$ cat src/rtl/cmp_bist_driver.sv
// rtl/cmp_bist_driver.sv - LFSR-driven self-test master and checker for the magnitude comparator
// Optional first-failure capture ports are enabled by defining CMP_BIST_FIRST_FAIL_EN.
module cmp_bist_driver #(
   parameter int unsigned      WIDTH        = 8,
   parameter int unsigned      NUM_VECTORS  = 256,
   parameter int unsigned      RESP_LATENCY = 1,
   parameter logic [WIDTH-1:0] SEED         = 8'hA5,
   parameter logic [WIDTH-1:0] POLY         = 8'hB8
) (
   input  logic             clk,
   input  logic             rst_n,
   input  logic             start,
   output logic [WIDTH-1:0] A,
   output logic [WIDTH-1:0] B,
   input  logic             Greater,
   input  logic             Less,
   input  logic             Equal,
   output logic             busy,
   output logic             done,
   output logic             pass,
   output logic [15:0]      err_count,
   output logic [15:0]      vec_count
`ifdef CMP_BIST_FIRST_FAIL_EN
   ,
   output logic             first_fail_valid,
   output logic [WIDTH-1:0] first_fail_a,
   output logic [WIDTH-1:0] first_fail_b,
   output logic [2:0]       first_fail_flags
`endif
);

   localparam logic [WIDTH-1:0] SEED_EFF = (SEED == '0) ? {{(WIDTH-1){1'b0}}, 1'b1} : SEED;
   localparam bit               HAS_WAIT = (RESP_LATENCY > 0);
   localparam logic [3:0]       LAT_LAST = HAS_WAIT ? 4'(RESP_LATENCY - 1) : 4'd0;
   localparam logic [15:0]      NUM_LAST = 16'(NUM_VECTORS);

   typedef enum logic [2:0] {IDLE, DRIVE, WAIT, CHECK, DONE} state_t;

   state_t           state, state_nxt;
   logic [WIDTH-1:0] lfsr;
   logic [3:0]       wait_cnt;
   logic [2:0]       expected;
   logic [2:0]       observed;
   logic             mismatch;
   logic             last_vec;

   function automatic logic [WIDTH-1:0] lfsr_step(input logic [WIDTH-1:0] s);
      return s[0] ? ((s >> 1) ^ POLY) : (s >> 1);
   endfunction

   // Golden result comes from the registered operands, so it matches what the comparator sees.
   assign expected = {A > B, A < B, A == B};
   assign observed = {Greater, Less, Equal};
   assign mismatch = (observed != expected);
   assign last_vec = ((vec_count + 16'd1) == NUM_LAST);

   always_ff @(posedge clk or negedge rst_n) begin
      if (!rst_n) state <= IDLE;
      else        state <= state_nxt;
   end

   always_comb begin
      state_nxt = state;
      case (state)
         IDLE, DONE: if (start) state_nxt = DRIVE;
         DRIVE:      state_nxt = HAS_WAIT ? WAIT : CHECK;
         WAIT:       if (wait_cnt == LAT_LAST) state_nxt = CHECK;
         CHECK:      state_nxt = last_vec ? DONE : DRIVE;
         default:    state_nxt = IDLE;
      endcase
   end

   always_ff @(posedge clk or negedge rst_n) begin
      if (!rst_n) begin
         lfsr      <= SEED_EFF;
         A         <= '0;
         B         <= '0;
         wait_cnt  <= '0;
         busy      <= 1'b0;
         done      <= 1'b0;
         pass      <= 1'b0;
         err_count <= '0;
         vec_count <= '0;
`ifdef CMP_BIST_FIRST_FAIL_EN
         first_fail_valid <= 1'b0;
         first_fail_a     <= '0;
         first_fail_b     <= '0;
         first_fail_flags <= '0;
`endif
      end else begin
         case (state)
            IDLE, DONE: begin
               if (start) begin
                  lfsr      <= SEED_EFF;
                  busy      <= 1'b1;
                  done      <= 1'b0;
                  pass      <= 1'b0;
                  err_count <= '0;
                  vec_count <= '0;
`ifdef CMP_BIST_FIRST_FAIL_EN
                  first_fail_valid <= 1'b0;
                  first_fail_a     <= '0;
                  first_fail_b     <= '0;
                  first_fail_flags <= '0;
`endif
               end
            end
            DRIVE: begin
               // Every fourth vector forces equality; the rest pair with the previous A.
               A <= lfsr;
               if (vec_count[1:0] == 2'b11) B <= lfsr;
               else if (vec_count == '0)    B <= ~SEED;
               else                         B <= A;
               lfsr     <= lfsr_step(lfsr);
               wait_cnt <= '0;
            end
            WAIT: wait_cnt <= wait_cnt + 4'd1;
            CHECK: begin
               if (mismatch && (err_count != 16'hFFFF)) err_count <= err_count + 16'd1;
`ifdef CMP_BIST_FIRST_FAIL_EN
               if (mismatch && !first_fail_valid) begin
                  first_fail_valid <= 1'b1;
                  first_fail_a     <= A;
                  first_fail_b     <= B;
                  first_fail_flags <= observed;
               end
`endif
               vec_count <= vec_count + 16'd1;
               if (last_vec) begin
                  busy <= 1'b0;
                  done <= 1'b1;
                  pass <= (err_count == '0) && !mismatch;
               end
            end
            default: ;
         endcase
      end
   end

endmodule

$ cat config.mk
export PLATFORM = ihp-sg13g2
export DESIGN_NAME = cmp_bist_driver
export DESIGN_NICKNAME = d
export VERILOG_FILES = /design/src/rtl/cmp_bist_driver.sv
export SDC_FILE = /design/constraint.sdc
export NUM_CORES = 1
export LEC_CHECK = 0
export ABC_CLOCK_PERIOD_IN_PS = 2200
export BUFFER_PORTS_ARGS = -buffer_cell sg13g2_buf_4
export CAP_MARGIN = 20
export CORE_MARGIN = 20
export CORE_UTILIZATION = 40
export DETAILED_ROUTE_END_ITERATION = 8
export HOLD_SLACK_MARGIN = 0.06
export PLACE_DENSITY = 0.68
export SLEW_MARGIN = 40
export SYNTH_ARGS = -nofsm -noshare
export SYNTH_HDL_FRONTEND = slang
export SYNTH_SLANG_ARGS = --single-unit
$ cat constraint.sdc
create_clock -name clk -period 2.2 [get_ports clk]
set_clock_uncertainty 0.2 [all_clocks]
set_input_delay 0.22 -clock clk [delete_from_list [all_inputs] [get_ports clk]]
set_output_delay 0.22 -clock clk [all_outputs]
set_load 0.02 [all_outputs]
==> metrics.md, run 1 <==
| Metric | Value |
|---|---|
| Status | finished with violations |
| Failing checks | max-fanout violations |
| Starting DRC count in detailed routing | 218 |
| Num CTS Buffers | 17 |
| Critical path endpoint category | flop |
| Share of cells above drive strength 1 | 15.29% |
| Reg2reg setup slack | 0.14 ns |
| Clk buf depth | 2 |
| Min-delay worst type | reg2reg |
| Largest net degree at the start of global routing | 17 |
| Vias in the first global route | 3,180 |
| Global Route Usage Sum | 6.437% |
| WL final | 13,000 microns |
| Global-route wire length before repair | 20,640 microns |
| DP Worst Slack | 0.1595 ns |
| Fmax | 0.4853 GHz |
| CTS clk-pin slew, worst paths | 0.03 ns |
| Row cnt | 32 |
| Multi-input logic area | 0.002843 sq mm |
| Avg Cell Area, Syn | 15.84 sq um |
| Yosys top cell by area | dfrbpq_1 |
| Die Y | 165.9 microns |
| Clock sink total | 66 |
| Slew @ Worst Pin | 0.3515 ns |
| Area of the die | 0.02751 sq mm |
| Diode count | 0 |
| Area share of and/or/nand/nor cells after synthesis | 23.10% |
| N_taps | 0 |
| Slowest CP cell | a221oi_1 |
| Placed cells | 475 |
| DR vias/cell | 6.292 |
| Synth Cell Area | 0.006338 sq mm |
| GR Overflow Total | 0 |
| Yosys cell types | 31 |
| Max-fanout violation count | 1 |
| Routed len/inst | 25.49 microns |
| Later-pin clock latency in the skew report | 0.33 ns |
| Min Hold Slack | 0.09322 ns |
| Max incr delay on CP | 0.22 ns |
| Area Growth Syn to Fin | 22.96% |
| Vias | 3,209 |
| CP arrival | 2.08 ns |
| Cell Pwr Density | 589.9 mW/mm^2 |
| Non-Filler Instances | 510 |
| Top cell type's share of synthesized area | 51.02% |
| Core Box Area | 0.01515 sq mm |
| Initial antenna violation count | 0 |
| Main combinational cell family by area after synthesis | simple AND/OR/NAND/NOR gates |
| P_leak | 509.5 nW |
| Width of the die | 165.9 microns |
| Fillers | 874 |
| TNS Setup | 0 ns |
| Post-synthesis sequential area ratio | 51.02% |
| IO buf count | 56 |
| Final net count | 504 |
| MaxCap Viol Count | 0 |
| DRC Markers | 0 |
| Reg2reg path depth | 10 |
| Flop and latch count out of synthesis | 66 |
| RD Place Congestion | 0.5215 |
| Final hold vios | 0 |
| Hold-critical path depth | 2 |
| Crit path setup slack, layout | 0.1392 ns |
| Overall power | 4.597 mW |
| CP required | 2.22 ns |
| Initial core utilization | 41.82% |
| Register area | 0.003233 sq mm |
| Max Slew Vio Count | 0 |
| Top Ports | 57 |
| Final critical-path required period | 2.061 ns |
| Ys flop type | dfrbpq_1 |
| Post-DP Area | 0.007276 sq mm |
| DRT Pass-1 Iters | 4 |
| Mapped Cells | 400 |
| Synth Warn # | 1 |
| Worst IR Drop VDD | 20,970 uV |
| Final period util | 93.67% |
| Root Buffer Master | buf_4 |
| Slew HR | 85.98% |
| Most Frequent Cell on Critical Path | a221oi_1 |
| Final ANT Viol Nets | 0 |
| Finished Core Util | 51.42% |
| Synth area leaders | dfrbpq_1 51%, o21ai_1 10%, nand2_1 4.5% |
| Max FO, Critical Path | 8 |
| H-tree depth | 4 |
| CP startpoint kind | flop |
| XOR/XNOR Fraction of Synth Area | 2.748% |
| WS Path Type | reg2reg |
| CTS tree | done |
| Complex-gate fraction of the synthesized area | 16.43% |
| Mux cell area share after synthesis | 2.577% |
| HPWL Detailed | 9751 microns |
| Synth Net Count | 406 |
| Post-route cell area | 0.007793 sq mm |
| Crit path cell chain | nor2b_1 > a21o_1 > o21ai_1 > a221oi_1 > a221oi_1 > buf_2 > nor3_2 > buf_1 > nand4_1 > mux2_1 |
| Final Setup Violations | 0 |
==> synthesized netlist by cell type, types with 3 or more instances <==
master / number
a21o_1: 9
a21oi_1: 23
a221oi_1: 3
and2_1: 12
and3_1: 3
buf_1: 10
buf_2: 3
dfrbpq_1: 66
inv_1: 27
mux2_1: 9
nand2_1: 39
nand2b_1: 7
nand3_1: 20
nand4_1: 9
nor2_1: 31
nor2b_1: 8
nor3_1: 10
nor4_1: 12
o21ai_1: 72
xnor2_1: 8
xor2_1: 4
==> timing repair <==
item | in CTS | in global routing
setup buffers | 0 | 2
setup endpoints to repair | 0 | 10
endpoints found under the hold margin | 15 | 0
hold buffers | 2 | 0
gates resized for setup | 0 | 0
==> worst max-delay path, delay by kind of cell (launching register included) <==
family	cells	cell delay [ns]
AOI/OAI and AO/OA	4	0.56
and+or+nand+nor	3	0.49
DFF	1	0.21
muxes	1	0.16
buffers and inverters	2	0.33
==> cells by family after synthesis <==
group                     Yosys count
and+or+nand+nor                   163
buffers and inverters              41
AOI/OAI and AO/OA                 109
xor gates and xnor gates           12
muxes                               9
DFF                                66
==> worst paths after layout <==
check,end,startpoint
max in group asynchronous,vec_count[7],rst_n
min in group asynchronous,err_count[6],rst_n
worst min-delay path,busy,busy
worst max-delay path,err_count[13],B[0]
worst max register to register,err_count[13],B[0]
worst min register to register,busy,busy
==> state kept, by name (all words and copies together), names as in the netlist <==
name and flops:
B 8, vec_count 16, err_count 16, pass 1, busy 1, lfsr 8, done 1, wait_cnt 4
A 8, state 3
==> final cells by class <==
| class | count | share of cell area, % |
|---|---|---|
| multi-input cells | 293 | 36.48 |
| inverters | 27 | 1.886 |
| repair buffers | 93 | 14.13 |
| clock buffers | 17 | 5.029 |
| flip-flops and latches | 66 | 41.49 |
| clock inverters | 14 | 0.9779 |
==> report_power, final <==
| group | total (mW) | switching [mW] | internal [mW] |
|---|---|---|---|
| clock network | 0.928 | 0.361 | 0.567 |
| registers | 2.30 | 0.245 | 2.05 |
| logic | 1.37 | 0.796 | 0.577 |
==> layer usage <==
metal / vias to the layer above / global-route usage, % / routed length [microns]
Metal1: 1663 / - / -
Metal2: 1461 / 16.29 / 6925
Metal3: 82 / 9.968 / 5737
Metal4: 3 / 0.2598 / 327
Metal5: - / 0 / 9
==> placed cells by master, fill, tap and decap left out, types with 10 or more instances in the layout <==
master    synthesis  final
buf_8             0     16
buf_1            10     34
nor2_1           31     31
buf_4             1     57
inv_1            27     41
a21oi_1          23     23
and2_1           12     12
dfrbpq_1         66     66
nand3_1          20     20
nand2_1          39     39
nor3_1           10     10
o21ai_1          72     72
nor4_1           12     12
No activity file was read; power rests on OpenSTA's default activity.
==> run 2: changes to the inputs <==
BUFFER_PORTS_ARGS = -buffer_cell sg13g2_buf_2   (was -buffer_cell sg13g2_buf_4)
CORE_UTILIZATION = 39   (was 40)
CTS_CLUSTER_DIAMETER = 100   (was unset)
PLACE_DENSITY = 0.67   (was 0.68)
==> run 2 against run 1 <==
Against the previous run:
- the run still ends with max-fanout violations unresolved
- final cell count shrank 0.20%
- clock-buffer cell count is the same
- via count shrank 0.69%
==> metrics.md, run 2 (synthesis gave the netlist of run 1 again) <==
| Metric | Value |
|---|---|
| CTS clk-pin slew, worst paths | 0.03 ns |
| GR Overflow Total | 0 |
| Largest registers | err_count: 16 flops, vec_count: 16 flops |
| Num CTS Buffers | 17 |
| Vias in the first global route | 3,165 |
| Core Box Area | 0.01587 sq mm |
| DRT Pass-1 Iters | 4 |
| MaxCap Viol Count | 0 |
| N_taps | 0 |
| Crit path setup slack, layout | 0.2200 ns |
| Later-pin clock latency in the skew report | 0.34 ns |
| IO buf count | 56 |
| Placed cells | 475 |
| Reg2reg setup slack | 0.22 ns |
| Row cnt | 33 |
| Global Route Usage Sum | 6.371% |
| Final Setup Violations | 0 |
| Top Ports | 57 |
| Slowest CP cell | dfrbpq_1 |
| TNS Setup | 0 ns |
| Multi-input logic area | 0.002843 sq mm |
| Starting DRC count in detailed routing | 142 |
| Fmax | 0.5050 GHz |
| Area Growth Syn to Fin | 18.15% |
| Clock sink total | 66 |
| H-tree depth | 4 |
| CP top delay family | simple AND/OR/NAND/NOR gates |
| CP startpoint kind | flop |
| RSZ-0062 raised after global routing | false |
| Highest-count cells in the layout ignoring fill and taps | 72 x o21ai_1, 66 x dfrbpq_1, 56 x buf_2 |
| Critical path capture point | err_count[13] |
| Final period util | 90.00% |
| Max-fanout violation count | 1 |
| Critical path endpoint category | flop |
| R2R Path End | err_count[13] |
| Non-Filler Instances | 509 |
| DRC Markers | 0 |
| Max FO, Critical Path | 6 |
| Max Slew Vio Count | 0 |
| WS Path Type | reg2reg |
| Final ANT Viol Nets | 0 |
| Metal4 Use GR | 0% |
| Status | finished with violations |
| WL final | 12,860 microns |
| Register area | 0.003233 sq mm |
| Diode count | 0 |
| Final net count | 503 |
| CP arrival | 2.00 ns |
| HPWL Detailed | 9689 microns |
| CTS tree | done |
| Global-route wire length before repair | 20,480 microns |
| R2R Path Start | B[4] |
| P_leak | 559.0 nW |
| Slew HR | 86.59% |
| Area of the die | 0.02805 sq mm |
| Clk buf depth | 2 |
| Slew @ Worst Pin | 0.3362 ns |
| Worst IR Drop VDD | 5006 uV |
| Initial core utilization | 39.94% |
| Root Buffer Master | buf_4 |
| Grt peak-use layer | Metal2 |
| CP bufs+invs | 1 |
| Initial antenna violation count | 0 |
| Commonest non-fill, non-tap cell in the layout | o21ai_1 |
| RD Place Congestion | 0.5379 |
| Crit path cell chain | xor2_1 > nor4_2 > nand4_1 > mux2_1 > and4_1 > nor3_2 > buf_1 > nand4_1 > mux2_1 |
| Final critical-path required period | 1.980 ns |
| Cell Pwr Density | 603.0 mW/mm^2 |
| Min-delay worst type | reg2reg |
| Levels on crit path | 9 |
| CP required | 2.22 ns |
| Max incr delay on CP | 0.23 ns |
| Failing checks | max-fanout violations |
| Width of the die | 167.5 microns |
| Routed len/inst | 25.26 microns |
| Fillers | 956 |
| Post-CTS Setup Inserts | 0 |
| Largest net degree at the start of global routing | 17 |
| Vias | 3,187 |
| Final hold vios | 0 |
| DR vias/cell | 6.261 |
| Share of cells above drive strength 1 | 15.13% |
| DP Worst Slack | 0.2485 ns |
| Worst Setup SP | B[4] |
| Reg2reg path depth | 9 |
| GRT Metal3 Usage | 10.14% |
| Die Y | 167.5 microns |
| Metal2 GRT Util | 16.04% |
[run 2: power breakdown]
part	internal, mW	switching [mW]
Sequential	2.05	0.246
Clock	0.567	0.364
Combinational	0.498	0.788
Total	3.12	1.40
[run 2: metal layers]
layer / wire (microns) / vias to the layer above
Metal1: - / 1660
Metal2: 6921 / 1457
Metal3: 5661 / 62
Metal4: 252 / 8
Metal5: 19 / -
[run 2: worst reg2reg max path: stages, from the launching register on]
cell and delay [ns]:
dfrbpq_1 0.23, xor2_1 0.13, nor4_2 0.17, nand4_1 0.19
mux2_1 0.16, and4_1 0.13, nor3_2 0.18, buf_1 0.16
nand4_1 0.15, mux2_1 0.17
[run 2: repair_timing]
action,in CTS,in global routing
gates resized for setup,0,0
hold buffers,3,0
hold endpoints to repair,10,0
[run 2: area by class of cell]
| cell class | count | share of cell area (%) |
|---|---|---|
| inverters | 27 | 1.963 |
| clock inverters | 14 | 1.018 |
| clock buffers | 17 | 5.234 |
| flip-flops and latches | 66 | 43.18 |
| repair buffers | 92 | 10.64 |
| multi-input cells | 293 | 37.97 |
[run 2: per-stage QoR]
| step | instance area, sq um | power (mW) | hold WS, ns | utilization [%] |
|---|---|---|---|---|
| after floorplan | 6338 | 3.143 | 0.08430 | - |
| after global placement | 6971 | 3.564 | 0.08414 | 43.93 |
| after detailed placement | 6971 | 3.591 | 0.09442 | 43.93 |
| after CTS | 7488 | 4.534 | 0.1047 | 47.19 |
| after global routing | 7488 | 4.762 | 0.1276 | 47.19 |
| final | 7488 | 4.515 | 0.1014 | 47.19 |
[run 2: how the worst min path moves through the flow]
stage / start / cells past startpoint / slack [ns] / endpoint
finish: busy / 2 / 0.10 / busy
global route: done / 1 / 0.13 / done
CTS: busy / 2 / 0.10 / busy
detailed placement: busy / 2 / 0.09 / busy
global placement: busy / 2 / 0.08 / busy
floorplan: lfsr[3] / 1 / 0.08 / lfsr[2]
==> run 3: changes to the inputs <==
BUFFER_PORTS_ARGS = -buffer_cell sg13g2_buf_4   (was -buffer_cell sg13g2_buf_2)
GPL_TIMING_DRIVEN = 0   (was unset)
==> run 3 against run 2 <==
Against the previous run:
- the run still ends with max-fanout violations unresolved
- final cell count grew 2.4%
- via count grew 1.2%
- sequential power is essentially flat
- first-iteration DRC count shrank 4.9%
- utilization grew 2.5 points
- worst hold slack gained 0.0012 ns
- combinational power grew 13%
- clock power is essentially flat
- critical path type unchanged
- critical endpoint is now err_count[8]
- highest routed layer is now Metal4
==> metrics.md, run 3 (synthesis gave the netlist of run 1 again) <==
| Metric | Value |
|---|---|
| Status | finished with violations |
| Failing checks | max-fanout violations |
| Slew @ Worst Pin | 0.3897 ns |
| Area of the die | 0.02805 sq mm |
| Worst IR Drop VDD | 9807 uV |
| N_taps | 0 |
| Max FO, Critical Path | 8 |
| Num CTS Buffers | 17 |
| Width of the die | 167.5 microns |
| Initial antenna violation count | 0 |
| Final period util | 92.27% |
| Fillers | 919 |
| Clk buf depth | 2 |
| Largest registers | err_count: 16 flops, vec_count: 16 flops |
| Global Route Usage Sum | 6.523% |
| DR vias/cell | 6.190 |
| DP Worst Slack | -0.04455 ns |
| Sw power | 1.428 mW |
| Overall power | 4.675 mW |
| Post-route cell area | 0.007885 sq mm |
| DRT Pass-1 Iters | 4 |
| Vias | 3,225 |
| Clock sink total | 66 |
| Final hold vios | 0 |
| Final critical-path required period | 2.030 ns |
| Clock power share | 20.0% |
| DRC Markers | 0 |
| Core Box Area | 0.01587 sq mm |
| Commonest non-fill, non-tap cell in the layout | o21ai_1 |
| P_leak | 547.7 nW |
| Max Slew Vio Count | 0 |
| Max-fanout violation count | 1 |
| Top Ports | 57 |
| Area Growth Syn to Fin | 24.42% |
| Part of the power in registers | 48.8% |
| CP startpoint kind | flop |
| Highest-count cells in the layout ignoring fill and taps | 72 x o21ai_1, 66 x dfrbpq_1, 58 x buf_4 |
| Slew HR | 84.46% |
| Row cnt | 33 |
| Final ANT Viol Nets | 0 |
| Final net count | 515 |
| Worst Setup SP | B[1] |
| Largest net degree at the start of global routing | 17 |
| Post-DP Area | 0.007317 sq mm |
| Critical path capture point | err_count[8] |
| WL final | 13,210 microns |
| Reg2reg setup slack | 0.17 ns |
| Global-route wire length before repair | 21,140 microns |
| R2R Path Start | B[1] |
| CTS tree | done |
| Root Buffer Master | buf_4 |
| Crit path setup slack, layout | 0.1701 ns |
| Routed len/inst | 25.36 microns |
| Final Setup Violations | 0 |
| MaxCap Viol Count | 0 |
| WS Path Type | reg2reg |
| CTS clk-pin slew, worst paths | 0.03 ns |
| Cell Int Power | 3.246 mW |
| R2R Path End | err_count[8] |
| Die Y | 167.5 microns |
| Initial core utilization | 39.94% |
| TNS Setup | 0 ns |
| IO buf count | 56 |
| Share of cells above drive strength 1 | 15.74% |
| Diode count | 0 |
| Finished Core Util | 49.70% |
| Reg2reg path depth | 10 |
| Critical path endpoint category | flop |
| CP arrival | 2.02 ns |
| GR Overflow Total | 0 |
| HPWL Detailed | 9998 microns |
| Placed cells | 479 |
| Fmax | 0.4926 GHz |
| Cell Pwr Density | 592.9 mW/mm^2 |
| CP required | 2.19 ns |
| RD Place Congestion | 0.5369 |
| Vias in the first global route | 3,270 |
| Min-delay worst type | reg2reg |
| RSZ-0062 raised after global routing | false |
| Starting DRC count in detailed routing | 135 |
| Comb pwr share | 31.2% |
| Sw Ratio | 30.55% |
| Min Hold Slack | 0.1026 ns |
| Non-Filler Instances | 521 |
| H-tree depth | 4 |
| Later-pin clock latency in the skew report | 0.33 ns |
-- run 3: changes by cell type in the layout (fill, tap and decap cells not counted), sizes merged --
cell / before / now
buf: 106 / 120
dlygate4sd3: 3 / 1
-- run 3: cell type report --
| class | count | area (sq um) | share of cell area (%) |
|---|---|---|---|
| flip-flops and latches | 66 | 3233 | 41.00 |
| clock inverters | 14 | 76.20 | 0.9664 |
| inverters | 27 | 147.0 | 1.864 |
| clock buffers | 17 | 391.9 | 4.970 |
| repair buffers | 90 | 1069 | 13.55 |
| multi-input cells | 293 | 2854 | 36.19 |
| plain buffers | 14 | 114.3 | 1.450 |
-- run 3: power by group through the flow --
stage / registers, mW / clock network [mW] / logic [mW]
6_report: 2.28 / 0.934 / 1.46
2_1_floorplan: 2.34 / 0 / 0.808
3_3_place_gp: 2.29 / 0 / 1.35
4_1_cts: 2.28 / 0.953 / 1.44
5_1_grt: 2.32 / 1.01 / 1.62
3_5_place_dp: 2.30 / 0 / 1.43
-- run 3: routing by layer --
| layer | vias to the layer above | GRT usage (%) | routed length [microns] |
|---|---|---|---|
| Metal1 | 1684 | - | - |
| Metal3 | 53 | 10.73 | 6002 |
| Metal5 | - | 0 | 0 |
| Metal4 | 0 | 0 | 160 |
| Metal2 | 1488 | 15.96 | 7048 |
-- run 3: timing repair --
| item | in CTS | in global routing |
|---|---|---|
| resized for setup | 0 | 1 |
| setup endpoints to repair | 8 | 18 |
| hold endpoints to repair | 3 | 0 |
| pin swaps | 1 | 3 |
| setup buffers | 1 | 9 |
| hold buffers | 1 | 0 |
-- run 3: how the worst min path moves through the flow --
stage	depth (start not counted)	end	start	slack, ns
2_1_floorplan	1	lfsr[2]	lfsr[3]	0.08
3_3_place_gp	2	busy	busy	0.09
3_5_place_dp	2	busy	busy	0.1
4_1_cts	5	pass	Less	0.09
5_1_grt	2	busy	busy	0.12
6_report	2	busy	busy	0.10
-- run 3: worst max-delay path, cell delays in order, from the launching register on --
cell	delay, ns
dfrbpq_1	0.22
xor2_1	0.12
nor3_1	0.19
nand4_1	0.22
mux2_1	0.18
and4_1	0.23
nor3_2	0.08
nand2b_1	0.11
buf_4	0.08
buf_1	0.15
o21ai_1	0.12
